==> config.mk <==
export PLATFORM = ihp-sg13g2
export DESIGN_NAME = lfsr_arb
export DESIGN_NICKNAME = d
export VERILOG_FILES = /design/src/rtl/lfsr_pkg.sv /design/src/rtl/lfsr_arb_rr_pick.sv /design/src/rtl/lfsr_arb.sv
export SDC_FILE = /design/constraint.sdc
export NUM_CORES = 1
export LEC_CHECK = 0
export BUFFER_PORTS_ARGS = -buffer_cell sg13g2_buf_4
export CORE_MARGIN = 17
export CORE_UTILIZATION = 57
export DETAILED_ROUTE_END_ITERATION = 16
export PLACE_DENSITY = 0.86
export SETUP_SLACK_MARGIN = 0.3
export SYNTH_ARGS = -nofsm -noshare
export SYNTH_HDL_FRONTEND = slang
export SYNTH_SLANG_ARGS = --single-unit
==> constraint.sdc <==
create_clock -name clk -period 2.98 [get_ports clk]
set_clock_uncertainty 0.2 [all_clocks]
set_input_delay 0.298 -clock clk [delete_from_list [all_inputs] [get_ports clk]]
set_output_delay 0.298 -clock clk [all_outputs]
set_load 0.05 [all_outputs]
==> src/rtl/lfsr_pkg.sv <==
// lfsr_pkg: FSM state encoding and LFSR width shared by lfsr_arb and rr_pick.
package lfsr_pkg;
  localparam int LFSR_W = 16;
  typedef enum logic [2:0] {IDLE, STEP, DELIVER, SHK_TRG, SHK_WAIT} state_t;
endpackage

==> src/rtl/lfsr_arb_rr_pick.sv <==
// rr_pick: combinational round-robin search over req, starting at ptr.
module rr_pick
  import lfsr_pkg::*;
#(
  parameter int N  = 4,
  parameter int IW = 2
) (
  input  logic [N-1:0]  req,
  input  logic [IW-1:0] ptr,
  output logic [IW-1:0] winner,
  output logic          found
);
  logic [IW-1:0] k;
  always_comb begin
    winner = '0;
    found  = 1'b0;
    k      = '0;
    for (int i = N - 1; i >= 0; i--) begin
      k = IW'((int'(ptr) + i) % N);
      if (req[k]) begin
        winner = k;
        found  = 1'b1;
      end
    end
  end
endmodule

==> src/rtl/lfsr_arb.sv <==
// lfsr_arb: round-robin arbiter handing out external LFSR values, with reshuffle control.
// Optional LFSR_ARB_AUTO_SHK_EN adds an automatic reshuffle every GP_RESHUFFLE_PERIOD draws.
module lfsr_arb
  import lfsr_pkg::*;
#(
  parameter int GP_NUM_REQ          = 4,
  parameter int GP_SHK_WAIT         = 8,
  parameter int GP_RESHUFFLE_PERIOD = 256
) (
  input  logic                  clk,
  input  logic                  rst_n,
  input  logic [GP_NUM_REQ-1:0] req,
  input  logic                  shk_req,
  output logic [GP_NUM_REQ-1:0] gnt,
  output logic                  rnd_vld,
  output logic [LFSR_W-1:0]     rnd_data,
  output logic                  busy,
  output logic                  gen_en,
  output logic                  rgen_trg,
  input  logic [LFSR_W-1:0]     lfsr
);
  localparam int IW = $clog2(GP_NUM_REQ);

  if (GP_NUM_REQ < 2 || GP_NUM_REQ > 8 || GP_SHK_WAIT < 1 || GP_SHK_WAIT > 255 ||
      GP_RESHUFFLE_PERIOD < 1 || GP_RESHUFFLE_PERIOD > 65535) begin : g_bad_param
    $error("lfsr_arb: parameter out of range");
  end

  state_t            state, nxt;
  logic [IW-1:0]     ptr, win, pick;
  logic              found, pend, auto_shk;
  logic [7:0]        wait_cnt;
  logic [LFSR_W-1:0] data_q;

  rr_pick #(.N(GP_NUM_REQ), .IW(IW)) u_pick (
    .req    (req),
    .ptr    (ptr),
    .winner (pick),
    .found  (found)
  );

  // shk_req is honoured in the same IDLE cycle it arrives, ahead of any draw
  always_comb
    nxt = state == IDLE     ? ((pend || shk_req) ? SHK_TRG : found ? STEP : IDLE) :
          state == STEP     ? DELIVER :
          state == SHK_TRG  ? SHK_WAIT :
          (state == SHK_WAIT && wait_cnt != 8'(GP_SHK_WAIT - 1)) ? SHK_WAIT : IDLE;

  always_ff @(posedge clk or negedge rst_n) begin
    if (!rst_n) begin
      state    <= IDLE;
      ptr      <= '0;
      win      <= '0;
      pend     <= 1'b0;
      wait_cnt <= '0;
      data_q   <= '0;
      gnt      <= '0;
      rnd_vld  <= 1'b0;
      gen_en   <= 1'b0;
      rgen_trg <= 1'b0;
    end else begin
      state    <= nxt;
      pend     <= (pend | shk_req | auto_shk) & (nxt != SHK_TRG);
      wait_cnt <= state == SHK_WAIT ? wait_cnt + 8'd1 : 8'd0;
      if (state == IDLE && nxt == STEP) win <= pick;
      if (state == DELIVER) ptr <= win == IW'(GP_NUM_REQ - 1) ? '0 : win + 1'b1;
      if (state == DELIVER) data_q <= lfsr;
      gen_en   <= nxt == STEP;
      rgen_trg <= nxt == SHK_TRG;
      rnd_vld  <= nxt == DELIVER;
      gnt      <= nxt == DELIVER ? {{(GP_NUM_REQ-1){1'b0}}, 1'b1} << win : '0;
    end
  end

  // lfsr has already stepped by DELIVER, so it is passed straight through while valid
  assign rnd_data = rnd_vld ? lfsr : data_q;
  assign busy     = state != IDLE;

`ifdef LFSR_ARB_AUTO_SHK_EN
  logic [15:0] draw_cnt;
  assign auto_shk = state == DELIVER && draw_cnt == 16'(GP_RESHUFFLE_PERIOD - 1);
  always_ff @(posedge clk or negedge rst_n) begin
    if (!rst_n) draw_cnt <= '0;
    else if (state == DELIVER) draw_cnt <= auto_shk ? '0 : draw_cnt + 16'd1;
  end
`else
  assign auto_shk = 1'b0;
`endif
endmodule
==> Yosys cells after proc, flatten, opt, wreduce, memory -nomap -nowiden <==
Cells that the tools add are included.
{ "classes": {"add_sub_neg": 5, "n_lt_le_gt_ge": 4, "div_mod_pow": 0, "n_reduce_logical": 5, "shift": 1, "bitwise": 2, "eq_ne": 10, "mul": 0, "mux": 26} }
{ "op_table": {"columns": ["operator", "n"], "rows": [
  ["$mux W16", 1],
  ["$eq A3 B2 Y1 const B", 4],
  ["$lt A2 B3 Y1 const B", 4],
  ["$mux W2", 6],
  ["$mux W3", 4],
  ["$mux W1", 9],
  ["$add A8 B1 Y8 const B", 1],
  ["$bmux W1 S2", 4],
  ["$mux W8", 1],
  ["$ne A8 B3 Y1 const B", 1],
  ["$eq A3 B1 Y1 const B", 2],
  ["$add A2 B1 Y2 const B", 2],
  ["$add A2 B2 Y2 const B", 2],
  ["$mux W4", 1],
  ["$shl A1 B2 Y4 const A", 1],
  ["$eq A3 B3 Y1 const B", 1],
  ["$logic_not A3 Y1", 1],
  ["$ne A3 B2 Y1 const B", 1],
  ["$reduce_bool A3 Y1", 1],
  ["$eq A2 B2 Y1 const B", 1],
  ["$logic_and A1 B1 Y1", 2],
  ["$and A1 B1 Y1", 1],
  ["$logic_or A1 B1 Y1", 1],
  ["$or A1 B1 Y1", 1]
]} }
{ "word_totals": {"output_inout_bits": 24, "wordCells": 63, "mem_count": 0, "rom_bits": 0, "latch_bits": 0, "register_bits": 39, "ram_bits": 0} }

==> Logic depth before layout (Yosys ltp) <==
{ "logic_depth": {"depth_word": 12, "ltp_mapped": 5, "mapped_depth_nobuf": 4} }

==> Cells and area by module <==
From an unflattened synthesis, not the netlist that was laid out.
{ "unflattened": {"hier_cells": 146, "hier_area_um2": 3247.8} }
{ "modules_own_cells": {"columns": ["mod", "instances", "area_per_inst_um2", "cells_each"], "rows": [
  ["lfsr_arb", 1, 3113.5, 133],
  ["rr_pick", 1, 134.3, 13]
]} }

==> Worst setup path before layout <==
Ideal clock, no wire load.
{ "synth_timing": {"kind": "register to output", "from": "reg rnd_vld", "to": "out rnd_data[10]", "required_ns": 2.482, "slack_ns": 1.541, "stages_incl_launch_ff": 4, "t_arrival_ns": 0.941, "n_path_buf": 2, "cell_sequence": "dfrbpq_1 -> buf_2 -> buf_2 -> mux2_1"} }
{ "synth_via": {"elab_chain_cells": 1} }
{ "synth_rtl": {"columns": ["element", "line", "rtl"], "rows": [
  ["from (decl)", "lfsr_arb.sv:15", "output logic rnd_vld,"],
  ["from (signal assigned)", "lfsr_arb.sv:58", "rnd_vld <= 1'b0;"],
  ["from (signal assigned)", "lfsr_arb.sv:70", "rnd_vld <= nxt == DELIVER;"],
  ["$mux W16", "lfsr_arb.sv:76", "assign rnd_data = rnd_vld ? lfsr : data_q;"],
  ["to (decl)", "lfsr_arb.sv:16", "output logic [LFSR_W-1:0] rnd_data,"]
]} }
Every way passes these cells.

==> Worst setup path in the final report <==
Ends and elaborated chain as after synthesis.

==> key figures <==
Run status
  • Status: complete, no violations

Clock network
  • CTS tree: built
  • CTS Buffer Depth: 2
  • Worst-skew pair later-pin latency: about 220 ps
  • Postcts setup bufs: 0
  • Worst-path clk slew: ~40 ps
  • Post-CTS Hold Fix Bufs: 0
  • H-tree depth: 3
  • CTS sink count: 39
  • Quantity of gates resized following cts: 0
  • Clk root buf: buf_4
  • CTS buffer count: 9

Setup path
  • Worst Setup Start Kind: flop
  • Buf+Inv Stages, Crit Path: 2
  • CP max stage cell: buf_1
  • FF-to-FF path depth: 4
  • Critical path peak fanout: 8
  • Crit-path cells: buf_1 > mux2_1 > buf_4
  • Worst path required time: between 2000 and 2500 ps
  • CP endpoint kind: output pin
  • CP peak stage delay: roughly 220 ps
  • Critical path data arrival time: approximately 970 ps
  • Crit Path Class: flop to output pin
  • Critical path's top delay family: buffers and inverters
  • Cell depth of the worst setup path: 3

Cells and area
  • Most frequent cells in the layout: buf_4 (55), dfrbpq_1 (39), mux2_1 (33)
  • Fillers: 204
  • Layout cell share with drive strength beyond 1: between 30% and 40%
  • Final nets: 231
  • Fin util: 75.67%
  • N_diodes: 0
  • Syn-to-layout area delta: 25.59%
  • Commonest non-fill, non-tap cell in the layout: buf_4

Placement
  • Detailed Place HPWL: 4.490 mm
  • Final GP Congestion: approximately 0.52
  • PortBufs: 46
  • Pre-CTS WS: ~1700 ps

STA
  • Final worst-path setup slack: 1512 ps
  • Crit share post-route: 49.27%
  • Min Tclk post-route: ~1500 ps
  • Total negative slack: 0 ps
  • Final setup fails: 0
  • Slew Limit Headroom: 90.79%
  • Pins over their fanout limit: 0
  • Worst Tran Pin Value: 231.0 ps
  • RSZ-0062 raised after global routing: false
  • Final Hold Vio Count: 0
  • Max Fclk: slightly below 700 MHz
  • Max Transition Viols Final: 0

Synth
  • Register area share after synthesis: 58.96%
  • Synthesized net count: 168
  • Distinct cells, synth: 27
  • Mapped Cells: between 100 and 150
  • Synth Warn #: 1
  • Number of synthesized register bits: 39
  • Syn Area/Cell: around 22 um^2
  • Cell Area, Synth: 0.003241 mm^2
  • Ys flop type: dfrbpq_1

Route
  • TritonRoute pass-1 iters: 4
  • Post-detailed-route wirelength per cell: 26.94 um
  • Total routed wire length on the Metal2 layer: 3.033 mm
  • Metal4 wire length: ~110 um
  • Detail Route Antenna Nets: 0
  • Drt drc: 0
  • WL final: 5.577 mm
  • Routed vias: around 1300
  • Post-DR vias/cell: 6.184
  • Metal3 routed WL: 2.437 mm
  • Starting DRT DRC Count: between 90 and 100

Floorplan
  • Width of the die: between 100 and 150 um
  • Core Area: between 0.005 and 0.006 mm^2
  • # rows: 19
  • Die height: approximately 110 um
  • Boundary pin count: 47
  • Initial Util: 60.26%
  • Tapcells: 0
  • Die area: 0.01197 mm^2

Pwr
  • PwrDens: 542.9 mW/mm^2
  • Static Leak: roughly 120 nW
  • VDD IR max: about 2.7 mV
  • Pwr Total: about 2.2 mW

Flow run
  • Max cap viols: 0

GRT
  • First-pass GRT wire length: 9.050 mm
  • Number of global-route vias before repair: roughly 1400
  • Total congestion overflow: 0
  • Antenna violations before repair: 0
  • Total Routing Usage GR: 6.864%
  • Largest net degree at the start of global routing: 9

Min path
  • Hold Path Class: input pin to flop
  • Hold path depth: 2
cells by family after synthesis:
logic type / share of synthesized area [%]
and+or+nand+nor: 13.05
muxes: 18.48
DFF: 58.96
buffers and inverters: 2.128
AOI/OAI and AO/OA: 3.807
xor gates and xnor gates: 3.583
power breakdown:
group | internal (mW) | switching [mW]
sequential | 0.969 | 0.0883
clock | 0.112 | 0.110
combinational | 0.423 | 0.508
synth_stat cells (3+ instances only):
master     n  area, um^2
o21ai_1    6       54.43
xnor2_1    4       58.06
dfrbpq_1  39        1911
a21oi_1    3       27.22
inv_1      4       21.77
mux2_1    33       598.8
nand3_1    3       27.22
nor3_1     4       36.29
nand2_1    4       29.03
xor2_1     4       58.06
nor2_1    13       94.35
nand2b_1   3       27.22
flip-flops by register name, indices dropped and copies added (netlist names):
name      count
rnd_vld       1
rgen_trg      1
win           2
wait_cnt      8
ptr           2
gnt           4
pend          1
data_q       16
state         3
gen_en        1
final cells by class:
class | count | area, um^2 | share of cell area, %
Sequential cell | 39 | 1911 | 46.95
Multi-Input combinational cell | 98 | 1261 | 30.99
Clock inverter | 1 | 5.443 | 0.1337
Clock buffer | 9 | 130.6 | 3.210
Inverter | 4 | 21.77 | 0.5350
Timing Repair Buffer | 56 | 740.3 | 18.19
stage by stage:
step	hold slack (ps)	cell area [um^2]	std cells
6_report	75.39	4070	207
5_1_grt	62.10	4070	207
4_1_cts	67.96	4070	207
3_5_place_dp	113.0	3934	197
3_3_place_gp	99.96	3934	197
2_1_floorplan	80.12	3241	145
per-layer routing:
metal,GRT usage (%),vias to the layer above,part of all wire [%]
Metal1,-,665,-
Metal3,9.952,26,44
Metal4,0.2412,0,1.9
Metal5,0,-,0
Metal2,18.45,589,54
final timing paths:
path	start	end	slack [ps]
min	lfsr[2]	data_q[2]	80
min reg2reg	wait_cnt[0]	wait_cnt[0]	120
min in group asynchronous	rst_n	data_q[13]	90
max	rnd_vld	rnd_data[10]	1510
max reg2reg	state[2]	data_q[11]	1690
max in group asynchronous	rst_n	wait_cnt[3]	2010
Note: power is estimated with default switching activity, not from simulation.
